## config.mk

```make
export PLATFORM = asap7
export DESIGN_NAME = ebr_ram_rd_arbiter
export DESIGN_NICKNAME = d
export VERILOG_FILES = /design/src/rtl/ebr_ram_rd_arbiter.sv
export SDC_FILE = /design/constraint.sdc
export NUM_CORES = 1
export LEC_CHECK = 0
export BUFFER_PORTS_ARGS = -buffer_cell BUFx2_ASAP7_75t_R
export CORE_MARGIN = 0.5
export CORE_UTILIZATION = 44
export CORNER = TC
export CTS_BUF_LIST = BUFx4_ASAP7_75t_R
export DETAILED_ROUTE_END_ITERATION = 7
export HOLD_SLACK_MARGIN = 3.0
export PLACE_DENSITY = 0.93
export SLEW_MARGIN = 20
export SYNTH_ARGS = -nofsm -noshare
export SYNTH_HDL_FRONTEND = slang
export SYNTH_SLANG_ARGS = --single-unit
```

## constraint.sdc

```tcl
# times in ps, capacitances in fF
create_clock -name i_clock -period 450 [get_ports i_clock]
set_input_delay 90 -clock i_clock [delete_from_list [all_inputs] [get_ports i_clock]]
set_output_delay 90 -clock i_clock [all_outputs]
set_load 3 [all_outputs]
```

## src/rtl/ebr_ram_rd_arbiter.sv

```systemverilog
// ebr_ram_rd_arbiter
// Round-robin arbiter sharing the single read port of one ebr_ram between two
// requesters. Each accepted address pushes the owner ID into a small tag FIFO.
// Returned words are steered to the owner at the FIFO head. The RAM returns data
// in address order, so the head is always the owner of the next word.
//
// Ports:
//   i_clock, i_reset_n            clock, synchronous active-low reset
//   i_reqN_addr/_addr_valid       requester N read address handshake (in)
//   o_reqN_addr_ready             requester N address accepted this cycle
//   o_reqN_data/_valid            returned data to requester N
//   i_reqN_ready                  requester N accepts returned data
//   o_ram_addr/_addr_valid        address to the RAM read port
//   i_ram_addr_ready              RAM accepts the address
//   i_ram_data/_valid             read data from the RAM
//   o_ram_ready                   arbiter accepts the RAM word
//   o_outstanding                 number of in-flight reads
//   o_orphan                      sticky: RAM returned data with no pending tag
module ebr_ram_rd_arbiter #(
  parameter int WIDTH           = 16,
  parameter int DEPTH           = 1024,
  parameter int MAX_OUTSTANDING = 4
) (
  input  logic                                   i_clock,
  input  logic                                   i_reset_n,
  input  logic [$clog2(DEPTH)-1:0]               i_req0_addr,
  input  logic                                   i_req0_addr_valid,
  output logic                                   o_req0_addr_ready,
  input  logic [$clog2(DEPTH)-1:0]               i_req1_addr,
  input  logic                                   i_req1_addr_valid,
  output logic                                   o_req1_addr_ready,
  output logic [WIDTH-1:0]                       o_req0_data,
  output logic                                   o_req0_valid,
  input  logic                                   i_req0_ready,
  output logic [WIDTH-1:0]                       o_req1_data,
  output logic                                   o_req1_valid,
  input  logic                                   i_req1_ready,
  output logic [$clog2(DEPTH)-1:0]               o_ram_addr,
  output logic                                   o_ram_addr_valid,
  input  logic                                   i_ram_addr_ready,
  input  logic [WIDTH-1:0]                       i_ram_data,
  input  logic                                   i_ram_valid,
  output logic                                   o_ram_ready,
  output logic [$clog2(MAX_OUTSTANDING+1)-1:0]   o_outstanding,
  output logic                                   o_orphan
);

  localparam int CW = $clog2(MAX_OUTSTANDING + 1);
  localparam int PW = $clog2(MAX_OUTSTANDING);
  localparam logic [CW-1:0] FULL_CNT = CW'(MAX_OUTSTANDING);

  logic          last;
  logic          tag_mem [MAX_OUTSTANDING];
  logic [PW-1:0] wr_ptr;
  logic [PW-1:0] rd_ptr;
  logic [CW-1:0] outstanding;
  logic          orphan;

  logic grant;
  logic full;
  logic empty;
  logic head;
  logic accept;
  logic pop;

  // Address path: grant selection and RAM address handshake
  always_comb begin
    full  = (outstanding == FULL_CNT);
    empty = (outstanding == '0);
    // On a tie the requester not granted last wins; otherwise the lone valid one.
    grant = (i_req0_addr_valid & i_req1_addr_valid) ? ~last : i_req1_addr_valid;

    o_ram_addr_valid  = (i_req0_addr_valid | i_req1_addr_valid) & ~full;
    o_ram_addr        = grant ? i_req1_addr : i_req0_addr;
    o_req0_addr_ready = i_req0_addr_valid & ~grant & i_ram_addr_ready & ~full;
    o_req1_addr_ready = i_req1_addr_valid &  grant & i_ram_addr_ready & ~full;
    accept            = o_ram_addr_valid & i_ram_addr_ready;
  end

  // Return path: steer the RAM word to the owner at the tag FIFO head
  always_comb begin
    head         = tag_mem[rd_ptr];
    o_req0_data  = i_ram_data;
    o_req1_data  = i_ram_data;
    o_req0_valid = i_ram_valid & ~empty & ~head;
    o_req1_valid = i_ram_valid & ~empty &  head;
    // With nothing pending any word is an orphan and is drained.
    o_ram_ready  = empty ? 1'b1 : (head ? i_req1_ready : i_req0_ready);
    pop          = i_ram_valid & o_ram_ready & ~empty;
  end

  // Control state
  always_ff @(posedge i_clock) begin
    if (!i_reset_n) begin
      last        <= 1'b1;
      wr_ptr      <= '0;
      rd_ptr      <= '0;
      outstanding <= '0;
      orphan      <= 1'b0;
    end else begin
      if (accept) begin
        wr_ptr <= wr_ptr + PW'(1);
        last   <= grant;
      end
      if (pop) begin
        rd_ptr <= rd_ptr + PW'(1);
      end
      if (accept && !pop) begin
        outstanding <= outstanding + CW'(1);
      end else if (pop && !accept) begin
        outstanding <= outstanding - CW'(1);
      end
      if (i_ram_valid && empty) begin
        orphan <= 1'b1;
      end
    end
  end

  // Tag storage; only entries between the pointers are meaningful
  always_ff @(posedge i_clock) begin
    if (accept) begin
      tag_mem[wr_ptr] <= grant;
    end
  end

  assign o_outstanding = outstanding;
  assign o_orphan      = orphan;

endmodule

```

## asap7_excerpts/config.mk

```make
# From asap7/config.mk (excerpt)
# A value set with ?= is a default, which the design's own settings replace.
export DONT_USE_CELLS          = *x1p*_ASAP7* *xp*_ASAP7*
export DONT_USE_CELLS          += SDF* ICG*
export MIN_ROUTING_LAYER       ?= M2
export MIN_CLK_ROUTING_LAYER   ?= M4
export MAX_ROUTING_LAYER       ?= M7
```

## asap7_excerpts/tech.lef

```lef
# From asap7/lef/asap7_tech_1x_201209.lef (excerpt)
LAYER M2
  TYPE ROUTING ;
  DIRECTION HORIZONTAL ;
  WIDTH 0.018 ;
  PITCH 0.045 0.036 ;
END M2
LAYER M3
  TYPE ROUTING ;
  DIRECTION VERTICAL ;
  PITCH 0.036 ;
  WIDTH 0.018 ;
END M3
LAYER M4
  TYPE ROUTING ;
  DIRECTION HORIZONTAL ;
  PITCH 0.048 ;
  WIDTH 0.024 ;
END M4
LAYER M5
  TYPE ROUTING ;
  DIRECTION VERTICAL ;
  PITCH 0.048 ;
  WIDTH 0.024 ;
END M5
LAYER M6
  TYPE ROUTING ;
  DIRECTION HORIZONTAL ;
  PITCH 0.064 ;
  WIDTH 0.032 ;
END M6
LAYER M7
  TYPE ROUTING ;
  DIRECTION VERTICAL ;
  PITCH 0.064 ;
  WIDTH 0.032 ;
  TYPE ROUTING ;
  DIRECTION VERTICAL ;
END M7
# From asap7/lef/asap7sc7p5t_28_R_1x_220121a.lef (excerpt)
SITE asap7sc7p5t
  CLASS CORE ;
  SIZE 0.054 BY 0.270 ;
END asap7sc7p5t
```

## asap7_excerpts/setRC.tcl

```tcl
# From asap7/setRC.tcl (excerpt)
# Resistance in kohm and capacitance in fF, per um of wire. Final timing uses extracted values instead.
set_layer_rc -layer M2 -resistance 4.62311E-02 -capacitance 1.84542E-01
set_layer_rc -layer M3 -resistance 3.63251E-02 -capacitance 1.53955E-01
set_layer_rc -layer M4 -resistance 2.03083E-02 -capacitance 1.89434E-01
set_layer_rc -layer M5 -resistance 1.93005E-02 -capacitance 1.71593E-01
set_layer_rc -layer M6 -resistance 1.18619E-02 -capacitance 1.76146E-01
set_layer_rc -layer M7 -resistance 1.25311E-02 -capacitance 1.47030E-01
set_wire_rc -signal -resistance 3.23151E-02 -capacitance 1.73323E-01
set_wire_rc -clock -resistance 5.13971E-02 -capacitance 1.44549E-01
```

## asap7_excerpts/cells.lib

```liberty
/* An excerpt, not the whole library; the values are those that the flow read. Cells: for some kinds
   of gate, the type with the most total area after synthesis of run 1. It also covers part of the
   worst setup path after synthesis of run 1. Delay tables are given for some arcs of that path. Of
   an arc's conditions, only those that set its delay on the path are kept. All files have the units
   and conditions of the first. Other cells, attributes and tables are omitted. */
/* asap7/lib/NLDM/asap7sc7p5t_AO_RVT_TT_nldm_211120.lib.gz */
library (asap7sc7p5t_AO_RVT_TT_nldm_211120) {
  delay_model : table_lookup;
  capacitive_load_unit (1,ff);
  leakage_power_unit : "1pW";
  time_unit : "1ps";
  voltage_unit : "1V";
  nom_temperature : 25;
  nom_voltage : 0.7;
  operating_conditions (PVT_0P7V_25C) {
    process : 1;
    temperature : 25;
    voltage : 0.7;
  }
  lu_table_template (delay_template_7x7_x1) {
    variable_1 : input_net_transition;
    variable_2 : total_output_net_capacitance;
  }
  cell (AO211x2_ASAP7_75t_R) {
    area : 0.23328;
    pin (Y) {
      direction : output;
      function : "(A1 * A2) + (B) + (C)";
      max_capacitance : 92.16;
      timing () {
        related_pin : "B";
        timing_sense : positive_unate;
        timing_type : combinational;
        when : "(A1 * !A2 * !C)";
        cell_rise (delay_template_7x7_x1) {
          index_1 ("5, 10, 20, 40, 80, 160, 320");
          index_2 ("1.44, 2.88, 5.76, 11.52, 23.04, 46.08, 92.16");
          values ( \
            "22.8319, 26.4972, 32.835, 44.5765, 67.5312, 113.19, 204.385", \
            "24.521, 28.1776, 34.5145, 46.2564, 69.2095, 114.874, 206.061", \
            "27.9248, 31.5754, 37.909, 49.658, 72.624, 118.292, 209.488", \
            "34.3342, 37.9832, 44.3515, 56.103, 79.0721, 124.762, 215.967", \
            "44.1128, 47.9803, 54.4791, 66.2751, 89.2812, 134.981, 226.185", \
            "57.8372, 62.0745, 68.8485, 80.8018, 103.736, 149.499, 240.712", \
            "77.472, 82.3174, 89.6384, 101.844, 124.909, 170.624, 261.875" \
          );
        }
      }
    }
    pin (A1) {
      direction : input;
      capacitance : 0.904652;
      rise_capacitance : 0.889725;
      fall_capacitance : 0.904652;
    }
    pin (A2) {
      direction : input;
      capacitance : 0.85239;
      rise_capacitance : 0.844793;
      fall_capacitance : 0.85239;
    }
    pin (B) {
      direction : input;
      capacitance : 0.820134;
      rise_capacitance : 0.806436;
      fall_capacitance : 0.820134;
    }
    pin (C) {
      direction : input;
      capacitance : 0.859869;
      rise_capacitance : 0.859869;
      fall_capacitance : 0.858046;
    }
  }
  cell (AO21x1_ASAP7_75t_R) {
    area : 0.08748;
    leakage_power () {
      value : 121.333;
    }
    pin (Y) {
      direction : output;
      function : "(A1 * A2) + (B)";
      max_capacitance : 46.08;
    }
    pin (A1) {
      direction : input;
      capacitance : 0.556025;
      rise_capacitance : 0.556025;
      fall_capacitance : 0.547479;
    }
    pin (A2) {
      direction : input;
      capacitance : 0.57002;
      rise_capacitance : 0.57002;
      fall_capacitance : 0.56961;
    }
    pin (B) {
      direction : input;
      capacitance : 0.570737;
      rise_capacitance : 0.56451;
      fall_capacitance : 0.570737;
    }
  }
}
/* asap7/lib/NLDM/asap7sc7p5t_INVBUF_RVT_TT_nldm_220122.lib.gz */
library (asap7sc7p5t_INVBUF_RVT_TT_nldm_211120) {
  lu_table_template (delay_template_7x7_x1) {
    variable_1 : input_net_transition;
    variable_2 : total_output_net_capacitance;
  }
  cell (BUFx2_ASAP7_75t_R) {
    area : 0.0729;
    leakage_power () {
      value : 136.426;
    }
    pin (Y) {
      direction : output;
      function : "A";
      max_capacitance : 92.16;
    }
    pin (A) {
      direction : input;
      capacitance : 0.534279;
      rise_capacitance : 0.534279;
      fall_capacitance : 0.53423;
    }
  }
  cell (BUFx6f_ASAP7_75t_R) {
    area : 0.1458;
    pin (Y) {
      direction : output;
      function : "A";
      max_capacitance : 184.32;
      timing () {
        related_pin : "A";
        timing_sense : positive_unate;
        timing_type : combinational;
        cell_rise (delay_template_7x7_x1) {
          index_1 ("5, 10, 20, 40, 80, 160, 320");
          index_2 ("2.88, 5.76, 11.52, 23.04, 46.08, 92.16, 184.32");
          values ( \
            "14.6889, 17.1104, 21.3629, 29.3102, 44.8283, 75.684, 137.297", \
            "16.4199, 18.8364, 23.095, 31.0416, 46.5694, 77.4367, 139.047", \
            "19.7255, 22.1322, 26.3731, 34.3126, 49.7557, 80.5637, 142.182", \
            "24.7103, 27.1907, 31.4782, 39.4574, 54.9336, 85.8037, 147.427", \
            "31.5073, 34.1041, 38.4662, 46.4557, 61.9693, 92.7839, 154.335", \
            "40.4254, 43.3018, 47.886, 55.9021, 71.342, 102.21, 164.215", \
            "51.7087, 55.0676, 60.1395, 68.4044, 83.7605, 114.497, 176.085" \
          );
        }
      }
    }
    pin (A) {
      direction : input;
      capacitance : 1.20287;
      rise_capacitance : 1.20169;
      fall_capacitance : 1.20287;
    }
  }
  cell (INVx1_ASAP7_75t_R) {
    area : 0.04374;
    pin (Y) {
      direction : output;
      function : "!A";
      max_capacitance : 46.08;
      timing () {
        related_pin : "A";
        timing_sense : negative_unate;
        timing_type : combinational;
        cell_fall (delay_template_7x7_x1) {
          index_1 ("5, 10, 20, 40, 80, 160, 320");
          index_2 ("0.72, 1.44, 2.88, 5.76, 11.52, 23.04, 46.08");
          values ( \
            "6.00518, 8.39622, 13.0781, 22.4237, 41.1426, 78.379, 153.031", \
            "7.71302, 10.1596, 14.8368, 24.1492, 42.761, 80.0613, 154.617", \
            "10.1061, 13.3743, 18.4017, 27.697, 46.399, 83.5346, 158.105", \
            "13.269, 17.8226, 24.5832, 35.049, 53.655, 90.7296, 165.181", \
            "17.3575, 23.7179, 33.1966, 47.1425, 68.0362, 105.158, 179.514", \
            "22.5185, 31.2389, 44.3655, 63.7283, 92.1292, 134.491, 208.906", \
            "28.6074, 40.4989, 58.5851, 85.3283, 124.678, 182.428, 267.697" \
          );
        }
      }
    }
    pin (A) {
      direction : input;
      capacitance : 0.619928;
      rise_capacitance : 0.619928;
      fall_capacitance : 0.619647;
    }
  }
}
/* asap7/lib/NLDM/asap7sc7p5t_OA_RVT_TT_nldm_211120.lib.gz */
library (asap7sc7p5t_OA_RVT_TT_nldm_211120) {
  cell (OA21x2_ASAP7_75t_R) {
    area : 0.10206;
    leakage_power () {
      value : 177.822;
    }
    pin (Y) {
      direction : output;
      function : "(A1 * B) + (A2 * B)";
      max_capacitance : 92.16;
    }
    pin (A1) {
      direction : input;
      capacitance : 0.554684;
      rise_capacitance : 0.547145;
      fall_capacitance : 0.554684;
    }
    pin (A2) {
      direction : input;
      capacitance : 0.584891;
      rise_capacitance : 0.583924;
      fall_capacitance : 0.584891;
    }
    pin (B) {
      direction : input;
      capacitance : 0.572654;
      rise_capacitance : 0.572654;
      fall_capacitance : 0.565111;
    }
  }
}
/* asap7/lib/NLDM/asap7sc7p5t_SEQ_RVT_TT_nldm_220123.lib */
library (asap7sc7p5t_SEQ_RVT_TT_nldm_220123) {
  cell (DFFHQNx1_ASAP7_75t_R) {
    area : 0.2916;
    leakage_power () {
      value : 229.737;
    }
    pin (QN) {
      direction : output;
      function : "IQN";
      max_capacitance : 46.08;
    }
    pin (CLK) {
      direction : input;
      capacitance : 0.474736;
      rise_capacitance : 0.474467;
      fall_capacitance : 0.474736;
    }
    pin (D) {
      direction : input;
      capacitance : 0.558822;
      rise_capacitance : 0.558822;
      fall_capacitance : 0.555706;
    }
    ff (IQN,IQNN) {
      clocked_on : "CLK";
      next_state : "!D";
    }
  }
}
/* asap7/lib/NLDM/asap7sc7p5t_SIMPLE_RVT_TT_nldm_211120.lib.gz */
library (asap7sc7p5t_SIMPLE_RVT_TT_nldm_211120) {
  cell (AND2x2_ASAP7_75t_R) {
    area : 0.08748;
    leakage_power () {
      value : 149.786;
    }
    pin (Y) {
      direction : output;
      function : "(A * B)";
      max_capacitance : 92.16;
    }
    pin (A) {
      direction : input;
      capacitance : 0.483326;
      rise_capacitance : 0.483326;
      fall_capacitance : 0.470103;
    }
    pin (B) {
      direction : input;
      capacitance : 0.526322;
      rise_capacitance : 0.526025;
      fall_capacitance : 0.526322;
    }
  }
}
```

## The excerpt's cells in the synthesized netlist of run 1

Cells by type:

| library cell | count | area of all instances (µm²) |
|---|---|---|
| DFFHQNx1 | 15 | 4.374 |
| BUFx2 | 35 | 2.552 |
| AND2x2 | 17 | 1.487 |
| AO21x1 | 12 | 1.050 |
| OA21x2 | 10 | 1.021 |
| INVx1 | 13 | 0.569 |
| AO211x2 | 2 | 0.467 |
| BUFx6f | 1 | 0.146 |
| other types (18) | 54 | 5.701 |
| total | 159 | 17.365 |

## Slew, load and delay along the worst setup path after synthesis of run 1

Ideal clock, no wire load.

| start of the path | value |
|---|---|
| path kind | reg2reg |
| clock arrival at the launching flip-flop | 0.0 ps |

Arcs:

| library cell | arc | edges | input slew (ps) | output load (fF) | cell delay (ps) | arrival at the output (ps) |
|---|---|---|---|---|---|---|
| DFFHQNx1 | CLK to QN | rise to rise | 0.0 | 1.67 | 51.3 | 51.3 |
| AND2x2 | B to Y | rise to rise | 26.8 | 0.81 | 24.2 | 75.5 |
| AO211x2 | B to Y | rise to rise | 9.5 | 3.74 | 29.9 | 105.5 |
| AND3x4 | B to Y | rise to rise | 23.0 | 2.64 | 31.4 | 136.8 |
| OA21x2 | A1 to Y | rise to rise | 14.0 | 1.20 | 23.3 | 160.1 |
| BUFx6f | A to Y | rise to rise | 11.6 | 7.44 | 20.6 | 180.7 |
| NOR2x1 | B to Y | rise to fall | 15.2 | 1.49 | 13.4 | 194.2 |
| FAx1 | CI to CON | fall to rise | 26.5 | 1.70 | 33.2 | 227.3 |
| INVx1 | A to Y | rise to fall | 55.2 | 1.00 | 16.8 | 244.2 |
| AND3x1 | B to Y | fall to fall | 18.9 | 1.01 | 20.5 | 264.6 |
| AO32x1 | B1 to Y | fall to fall | 10.9 | 0.47 | 28.6 | 293.2 |
| OR5x1 | C to Y | fall to fall | 10.4 | 0.56 | 43.2 | 336.4 |

| end of the path | value |
|---|---|
| arrival time | 336.4 ps |
| data required time | 442.6 ps |
| slack | 106.2 ps |

==> run_results.csv, run 1 <==
group,metric,value,unit
routing,firstDrtPassIters,2,
yosys,netlist.area_leader.share,0.2519,
timing,min_period,361.9,ps
yosys,yosysWarnings,1,
global_routing,grt_pass1_vias,1177,
yosys,syn_area,17.37,um^2
critical_path,max_stage_delay,57,ps
timing,period_share,0.8043,
power_and_ir_drop,p_leak,16.62,nW
cts,ctsResizeCount,0,
timing,setup_violations,0,
yosys,synth.ff_latch_count,15,
final_layout,layout.nets,219,
routing,wl_m3,129,um
routing,ant_nets,0,
final_layout,antenna_cells,0,
critical_path,worstPathArrival,407,ps
yosys,syn_inst,159,
timing,clock_skew,2.087,ps
run_status,status,"complete, no violations",
yosys,synth_area_leaders,"DFFHQNx1 25%, BUFx2 15%, AND2x2 8.6%",
critical_path,slowest_stage,"DFFHQNx1",
cts,cts_buffers,3,
timing,setup_tns,0,ps
critical_path,reg2reg_to,"o_outstanding[2]$_SDFFE_PN0P_",
yosys,synth_compound_area_frac,0.2317,
floorplanning,initial_core_util,0.4503,
critical_path,cp-end-kind,"register",
final_layout,seq_area,4.374,um^2
final_layout,n_fill_cell,205,
yosys,synthTopCellsByCount,"35 x BUFx2, 17 x AND2x2, 15 x DFFHQNx1",
job,cap_violations,0,
timing,fmax,2763,MHz
cts,htreeDepth,1,
timing,slew_violations,0,
routing,wire_per_inst,1.311,um
floorplanning,io_pins,96,
routing,routed.top_layer,"M6",
cts,clk_pin_slew,19,ps
hold_path,worstHoldPathType,"register to register",
final_layout,layout-drive-gt1-share,0.5087,
critical_path,crit_end,"o_outstanding[2]$_SDFFE_PN0P_",
critical_path,start_kind,"register",
routing,viasPerCell,6.078,
critical_path,crit_path_cell_trace,"INVx1 > AO211x2 > AND3x4 > OA21x2 > NOR2x1 > FAx1 > INVx1 > AND3x1 > AO32x1 > OR5x1",
timing,max-slew-margin-rel,0.7452,
final_layout,multi_input_area,9.637,um^2
cts,cts-root-buf,"BUFx4",
floorplanning,die_area,53.03,um^2
global_routing,grt_max_degree,18,
yosys,synth_xor_area_frac,0.01008,
routing,dr_wl_m4,28,um
placement,place_ws,94.22,ps
routing,drc_errors,0,
floorplanning,core,38.56,um^2
floorplanning,die_h,7.282,um
yosys,synth_comb_area_leader,"simple AND/OR/NAND/NOR gates",
routing,drtIter0Drc,16,
routing,routed_wl,287,um
critical_path,path_max_fanout,9,
placement,portBuffers,47,
timing,setup_ws,88.08,ps
critical_path,r2r_slack,88,ps
cts,clock_sinks,15,
routing,m2_length,100,um
floorplanning,row_count,23,
routing,num_vias,1331,
yosys,synth-simple-area-share,0.3014,
timing,rsz0062_at_grt,"false",
cts,postCtsHoldBufs,0,
timing,max_slew.worst_pin.slew,81.53,ps
power_and_ir_drop,fin_total_pwr,0.2148,mW
yosys,synthAdderAreaFrac,0.01175,
critical_path,reg2regPathDepth,10,
yosys,async_reset_ff_frac,0,
placement,gp_congestion,0.4766,
final_layout,fin_cells,219,
placement,hpwl,230.8,um
timing,finalHoldViolCount,0,
final_layout,syn2layout_area_growth,13.52,%
yosys,ys_types,26,
yosys,synth.most_common_cell,"BUFx2",
global_routing,grt_pass1_wl,446,um
power_and_ir_drop,power_per_cell_area,10900,nW/um^2
cts,clk_path_buf_depth,2,
floorplanning,die_w,7.282,um
yosys,syn_avg_cell_area,0.1092,um^2
yosys,synth.yosys.seq_area_share,0.2519,
yosys,yosys.area.top_type,"DFFHQNx1",
placement,dp.cells,215,
cts,postCtsSetupRepairBufs,0,
critical_path,critPathKind,"register to register",
cts,insertion_delay,50,ps
power_and_ir_drop,vdd_ir_drop_max,0.002582,V
global_routing,grt_util_all_layers,0.06845,
timing,whs,65.18,ps
cts,cts_tree,"done",
global_routing,overflow,0,
yosys,synth_nets,204,
critical_path,critPathRequiredTime,495,ps
yosys,synth-main-ff-cell,"DFFHQNx1",
critical_path,cp_common_cell,"INVx1",
-- worst min path at each step --
| stage | startpoint | end | slack, ps | depth (start not counted) |
|---|---|---|---|---|
| floorplan | tag_mem[1]$_DFFE_PP_ | tag_mem[1]$_DFFE_PP_ | 63 | 2 |
| CTS | tag_mem[1]$_DFFE_PP_ | tag_mem[1]$_DFFE_PP_ | 65 | 2 |
| detailed placement | tag_mem[1]$_DFFE_PP_ | tag_mem[1]$_DFFE_PP_ | 65 | 2 |
| finish | tag_mem[1]$_DFFE_PP_ | tag_mem[1]$_DFFE_PP_ | 65 | 2 |
| global route | tag_mem[1]$_DFFE_PP_ | tag_mem[1]$_DFFE_PP_ | 68 | 2 |
| global placement | tag_mem[1]$_DFFE_PP_ | tag_mem[1]$_DFFE_PP_ | 65 | 2 |
-- critical path, delay by kind of cell, from the launching register on --
family,cells,cell delay [ps]
adder cells (fa/ha/maj),1,36
AO/OA/AOI/OAI,3,106
flip-flops,1,57
AND/OR/NAND/NOR,4,119
buffers and inverters,2,37
-- cells in the final DEF, fill, tap and decap left out, drive strengths merged, types with 8 or more instances in the layout --
cell type  instances
INV               14
BUF               50
AND2              17
OR3                8
AND3              14
AO21              12
DFFHQN            15
OA21              10
-- where the power goes --
| part | switching, mW | total, mW | internal [mW] |
|---|---|---|---|
| registers | 0.0135 | 0.0745 | 0.0610 |
| clock network | 0.0131 | 0.0257 | 0.0126 |
| logic | 0.0582 | 0.115 | 0.0563 |
| total | 0.0848 | 0.215 | 0.130 |
-- routing by layer --
layer	vias up	GRT usage
M5	12	0.04181
M3	92	0.1335
M2	636	0.1343
M7	-	0
M6	0	0.005427
M4	59	0.02461
M1	532	-
-- metrics by stage --
step           utilization  instance area, um^2
2_1_floorplan            -                17.36
3_3_place_gp        0.5017                19.35
3_5_place_dp        0.5017                19.35
4_1_cts             0.5112                19.71
5_1_grt             0.5112                19.71
6_report            0.5112                19.71
-- final cells by class --
class                   instances  share of cell area
multi-input cells              94              0.4889
flip-flops and latches         15              0.2219
repair buffers                 47              0.1738
well taps                      46             0.06805
inverters                      13             0.02885
clock buffers                   3             0.01553
clock inverters                 1            0.002959
-- logic make-up (layout without fill, tap and decap cells) --
logic type               Yosys count  count (layout)
AND/OR/NAND/NOR                   56              56
buffers and inverters             50              64
XOR/XNOR                           1               1
AO/OA/AOI/OAI                     36              36
flip-flops                        15              15
adder cells (fa/ha/maj)            1               1
No activity file was read; power rests on OpenSTA's default activity.
==> inputs of run 2 (changes only) <==
--- a/config.mk
+++ b/config.mk
@@ -7,12 +7,12 @@
 export LEC_CHECK = 0
 export BUFFER_PORTS_ARGS = -buffer_cell BUFx2_ASAP7_75t_R
 export CORE_MARGIN = 0.5
-export CORE_UTILIZATION = 44
+export CORE_UTILIZATION = 40
 export CORNER = TC
 export CTS_BUF_LIST = BUFx4_ASAP7_75t_R
 export DETAILED_ROUTE_END_ITERATION = 7
 export HOLD_SLACK_MARGIN = 3.0
-export PLACE_DENSITY = 0.93
+export PLACE_DENSITY = 0.9
 export SLEW_MARGIN = 20
 export SYNTH_ARGS = -nofsm -noshare
 export SYNTH_HDL_FRONTEND = slang
==> constraint.sdc (replaced) <==
# times in ps, capacitances in fF
create_clock -name i_clock -period 299 [get_ports i_clock]
set_input_delay 59.8 -clock i_clock [delete_from_list [all_inputs] [get_ports i_clock]]
set_output_delay 59.8 -clock i_clock [all_outputs]
set_load 3 [all_outputs]
==> run_results.csv, run 2 (same netlist as run 1, synthesis figures left out) <==
group,metric,value,unit
routing,m2_length,103,um
global_routing,overflow,0,
global_routing,grt_util_all_layers,0.07067,
global_routing,grt_pass1_wl,524,um
power_and_ir_drop,p_seq_frac,0.288,
critical_path,path_max_fanout,3,
placement,place_ws,-24.38,ps
final_layout,antenna_cells,0,
hold_path,hold_end,"wr_ptr[1]$_SDFFE_PN0P_",
final_layout,layout-drive-gt1-share,0.5632,
global_routing,grt_max_degree,18,
critical_path,start_kind,"register",
cts,insertion_delay,50,ps
critical_path,reg2regPathDepth,9,
cts,cts-root-buf,"BUFx4",
timing,clock_skew,2.724,ps
cts,cts_buffers,3,
routing,ant_nets,0,
timing,setup_ws,-20.24,ps
final_layout,syn2layout_area_growth,23.68,%
cts,clock_sinks,15,
power_and_ir_drop,p_comb_frac,0.606,
routing,firstDrtPassIters,2,
hold_path,min_from,"i_reset_n",
final_layout,utilization,0.5072,
critical_path,critPathRequiredTime,347,ps
critical_path,critPathKind,"register to register",
timing,rsz0062_at_grt,"true",
critical_path,cp-end-kind,"register",
routing,drtIter0Drc,27,
placement,place_area,20.78,um^2
final_layout,n_fill_cell,226,
power_and_ir_drop,vdd_ir_drop_max,0.003156,V
floorplanning,die_w,7.588,um
timing,finalHoldViolCount,0,
power_and_ir_drop,switchingPower,0.1375,mW
cts,clk_pin_slew,19,ps
critical_path,crit_path_cell_trace,"AND2x2 > AO211x2 > AND3x4 > OA21x2 > NOR2x2 > FAx1 > AND3x1 > OA22x2 > OR3x2",
routing,routed_wl,316,um
power_and_ir_drop,clock_power_share,0.106,
power_and_ir_drop,p_leak,19.36,nW
routing,viasPerCell,5.937,
final_layout,layout.nets,236,
timing,slew_violations,0,
floorplanning,die_h,7.588,um
floorplanning,core,42.34,um^2
placement,hpwl,258.8,um
global_routing,grt_pass1_vias,1359,
timing,min_period,319.2,ps
run_status,status,"complete, but fails checks",
floorplanning,row_count,24,
hold_path,worstHoldPathType,"input port to register",
cts,cts_tree,"done",
critical_path,r2r_slack,-20,ps
timing,period_share,1.068,
critical_path,reg2reg_to,"o_outstanding[1]$_SDFFE_PN0P_",
power_and_ir_drop,fin_total_pwr,0.3666,mW
routing,num_vias,1413,
job,cap_violations,0,
cts,htreeDepth,1,
final_layout,layout.cells.most_common_list,"37 x BUFx2, 27 x BUFx3, 17 x AND2x2",
critical_path,slowest_stage,"DFFHQNx1",
floorplanning,io_pins,96,
floorplanning,die_area,57.58,um^2
critical_path,worstPathArrival,367,ps
floorplanning,initial_core_util,0.4101,
placement,gp_congestion,0.5155,
timing,fmax,3132,MHz
placement,portBuffers,47,
routing,dr_wl_m4,31,um
critical_path,max_stage_delay,57,ps
cts,postCtsHoldBufs,0,
run_status,violations,"setup timing",
routing,wl_m3,146,um
hold_path,whs_path_depth,2,
final_layout,fin_area,21.48,um^2
routing,drc_errors,0,
placement,dp.cells,232,
timing,max-slew-margin-rel,0.7370,
power_and_ir_drop,switching_share,0.3750,
timing,setup_violations,3,
power_and_ir_drop,internal_power,0.2291,mW
cts,clk_path_buf_depth,2,
final_layout,layout_commonest_cell,"BUFx2",
power_and_ir_drop,power_per_cell_area,17070,nW/um^2
timing,max_slew.worst_pin.slew,84.15,ps
final_layout,fin_cells,238,
routing,wire_per_inst,1.328,um
[run 2: cell count changes in the layout (fill, tap and decap cells not counted), sizes merged]
cell	previous run	this run
BUF	50	67
[run 2: per-stage QoR]
step                TNS, ps  hold slack [ps]
finish               -56.72            48.06
detailed placement   -45.92            72.98
CTS                  -58.91            47.07
global route         -95.89            48.30
floorplan            -74.88            62.80
global placement     -29.74            72.67
[run 2: what timing repair did]
item / CTS / global route
resized for setup: 1 / 10
setup buffers: 1 / 1
pin swaps: 6 / 11
endpoints found under the setup margin: 3 / 14
[run 2: worst max-delay path, delay by kind of cell, from the launching register on]
kind,cells,cell delay [ps]
compound gates,3,81
fa+ha+maj,1,56
flops,1,57
simple gates,5,123
[run 2: cell type report]
type / instances / area (um^2) / share of cell area
Multi-Input combinational cell: 94 / 9.696 / 0.4515
Timing Repair Buffer: 64 / 5.059 / 0.2356
Sequential cell: 15 / 4.374 / 0.2037
Tap cell: 48 / 1.400 / 0.06517
Inverter: 13 / 0.5832 / 0.02716
Clock buffer: 3 / 0.3062 / 0.01426
Clock inverter: 1 / 0.05832 / 0.002716
[run 2: worst max-delay path by stage]
stage	from	depth (start not counted)	end	slack [ps]
final	register	9	o_outstanding[1]$_SDFFE_PN0P_	-20
after global routing	register	9	o_outstanding[1]$_SDFFE_PN0P_	-33
after detailed placement	register	10	o_outstanding[2]$_SDFFE_PN0P_	-24
after global placement	register	10	o_outstanding[2]$_SDFFE_PN0P_	-18
after CTS	register	10	o_outstanding[2]$_SDFFE_PN0P_	-21
after floorplan	register	11	o_outstanding[2]$_SDFFE_PN0P_	-41
[run 2: routing by layer]
metal | up-vias | GRT usage | share of wire
M2 | 682 | 0.1319 | 0.33
M6 | 0 | 0.007576 | 0.0063
M3 | 80 | 0.1433 | 0.46
M7 | - | 0 | 0
M1 | 565 | - | -
M4 | 71 | 0.02324 | 0.098
M5 | 15 | 0.04195 | 0.098
[run 2: power by group through the flow]
stage	clock, mW	sequential (mW)	combinational (mW)
2_1_floorplan	0	0.112	0.157
3_3_place_gp	0	0.108	0.209
3_5_place_dp	0	0.109	0.212
4_1_cts	0.0392	0.106	0.220
5_1_grt	0.0412	0.107	0.232
6_report	0.0387	0.106	0.222
==> inputs of run 3 (changes only) <==
--- a/config.mk
+++ b/config.mk
@@ -6,8 +6,10 @@
 export NUM_CORES = 1
 export LEC_CHECK = 0
 export BUFFER_PORTS_ARGS = -buffer_cell BUFx2_ASAP7_75t_R
+export CELL_PAD_IN_SITES_DETAIL_PLACEMENT = 0
+export CELL_PAD_IN_SITES_GLOBAL_PLACEMENT = 1
 export CORE_MARGIN = 0.5
-export CORE_UTILIZATION = 40
+export CORE_UTILIZATION = 28
 export CORNER = TC
 export CTS_BUF_LIST = BUFx4_ASAP7_75t_R
 export DETAILED_ROUTE_END_ITERATION = 7
==> run_results.csv, run 3 (same netlist as run 1, synthesis figures left out) <==
group,metric,value,unit
power_and_ir_drop,p_comb_frac,0.605,
floorplanning,die_w,8.875,um
power_and_ir_drop,internal_power,0.2285,mW
routing,drc_errors,0,
global_routing,grt_pass1_vias,1367,
final_layout,layout.cells.most_common_list,"46 x BUFx2, 20 x BUFx3, 17 x AND2x2",
final_layout,syn2layout_area_growth,25.61,%
floorplanning,initial_core_util,0.2832,
routing,routed_wl,332,um
cts,clk_pin_slew,19,ps
cts,insertion_delay,50,ps
timing,setup_ws,-25.80,ps
floorplanning,die_area,78.77,um^2
routing,wire_per_inst,1.328,um
power_and_ir_drop,p_leak,19.30,nW
timing,fmax,3079,MHz
critical_path,slowest_stage,"DFFHQNx1",
critical_path,cp_common_cell,"INVx1",
hold_path,worstHoldPathType,"input port to register",
power_and_ir_drop,clock_power_share,0.107,
critical_path,cp-end-kind,"register",
final_layout,layout_commonest_cell,"BUFx2",
run_status,status,"complete, but fails checks",
routing,viasPerCell,5.680,
routing,ant_nets,0,
timing,period_share,1.086,
cts,cts-root-buf,"BUFx4",
timing,finalHoldViolCount,0,
final_layout,layout.nets,238,
placement,gp_congestion,0.5028,
routing,m2_length,115,um
global_routing,grt_pass1_wl,531,um
job,cap_violations,0,
power_and_ir_drop,switchingPower,0.1380,mW
cts,cts_tree,"done",
routing,num_vias,1420,
critical_path,r2r_slack,-26,ps
final_layout,layout-drive-gt1-share,0.5677,
power_and_ir_drop,p_seq_frac,0.289,
run_status,violations,"setup timing",
placement,place_ws,-25.45,ps
timing,setup_violations,3,
cts,clock_sinks,15,
placement,place_area,21.07,um^2
routing,drtIter0Drc,35,
cts,htreeDepth,1,
timing,clock_skew,1.891,ps
routing,dr_wl_m4,35,um
placement,portBuffers,47,
critical_path,critPathRequiredTime,345,ps
routing,firstDrtPassIters,4,
floorplanning,io_pins,96,
cts,cts_buffers,3,
routing,wl_m3,152,um
timing,min_period,324.8,ps
global_routing,grt_max_degree,18,
timing,max-slew-margin-rel,0.7323,
critical_path,crit_path_cell_trace,"INVx1 > AO211x2 > AND3x4 > OA21x2 > NOR2x2 > FAx1 > INVx1 > AND5x1 > OA22x2 > OR5x1",
floorplanning,row_count,29,
critical_path,path_max_fanout,3,
power_and_ir_drop,switching_share,0.3765,
critical_path,worstPathArrival,370,ps
critical_path,start_kind,"register",
timing,slew_violations,0,
cts,clk_path_buf_depth,2,
critical_path,critPathKind,"register to register",
critical_path,max_stage_delay,57,ps
timing,rsz0062_at_grt,"true",
timing,max_slew.worst_pin.slew,85.66,ps
final_layout,fin_area,21.81,um^2
final_layout,antenna_cells,0,
floorplanning,die_h,8.875,um
power_and_ir_drop,vdd_ir_drop_max,0.003299,V
cts,postCtsHoldBufs,0,
global_routing,overflow,0,
floorplanning,core,61.31,um^2
placement,hpwl,261.9,um
global_routing,grt_util_all_layers,0.05314,
power_and_ir_drop,power_per_cell_area,16800,nW/um^2
==> run 3: cell types whose count changed in the layout (fill, tap and decap cells not counted) <==
cell   before  now
BUFx2      37   46
BUFx3      27   20
==> run 3: final timing paths <==
check / from / endpoint / cells past startpoint
setup / recovery: register / o_outstanding[2]$_SDFFE_PN0P_ / 10
hold / removal: i_ram_valid / o_orphan$_SDFFE_PN0P_ / 3
setup reg to reg: register / o_outstanding[2]$_SDFFE_PN0P_ / 10
hold reg to reg: rd_ptr[0]$_SDFFE_PN0P_ / register / 2
==> run 3: worst max-delay path: cells and delay by family (launching register included) <==
kind | cells | cell delay [ps]
compound gates | 3 | 86
fa+ha+maj | 1 | 32
buf+inv | 2 | 37
flops | 1 | 57
simple gates | 4 | 108
==> run 3: power groups by stage <==
stage | Combinational (mW) | Clock [mW] | Sequential [mW]
2_1_floorplan | 0.157 | 0 | 0.112
3_3_place_gp | 0.211 | 0 | 0.108
3_5_place_dp | 0.213 | 0 | 0.109
4_1_cts | 0.214 | 0.0393 | 0.106
5_1_grt | 0.232 | 0.0414 | 0.107
6_report | 0.222 | 0.0391 | 0.106
==> run 3: cell type report <==
| cell class | instances | area, um^2 |
|---|---|---|
| Fill cell | 311 | 39.50 |
| Multi-Input combinational cell | 94 | 9.696 |
| Timing Repair Buffer | 66 | 5.103 |
| Sequential cell | 15 | 4.374 |
| Tap cell | 58 | 1.691 |
| Inverter | 13 | 0.5832 |
| Clock buffer | 3 | 0.3062 |
| Clock inverter | 1 | 0.05832 |
==> run 3: stage by stage <==
step / power (mW) / TNS, ps / std cells / hold slack, ps / utilization
after floorplan: 0.2690 / -74.88 / 159 / 62.80 / -
after detailed placement: 0.3211 / -44.57 / 242 / 73.53 / 0.3436
after global placement: 0.3189 / -31.34 / 242 / 72.93 / 0.3436
after CTS: 0.3597 / -70.15 / 246 / 48.36 / 0.3498
final: 0.3665 / -67.77 / 250 / 48.22 / 0.3558
after global routing: 0.3802 / -109.0 / 250 / 48.88 / 0.3558
==> run 3: what timing repair did <==
item,in CTS,in global routing
setup endpoints to repair,3,14
pin swaps,3,2
gates resized for setup,1,1
setup buffers,0,4
==> run 3: layer usage <==
layer / up-vias / track usage / share of wire
M5: 12 / 0.02488 / 0.078
M7: - / 0 / 0
M1: 569 / - / -
M2: 686 / 0.1045 / 0.35
M3: 89 / 0.1068 / 0.46
M4: 64 / 0.02015 / 0.11
M6: 0 / 0.004464 / 0.0030
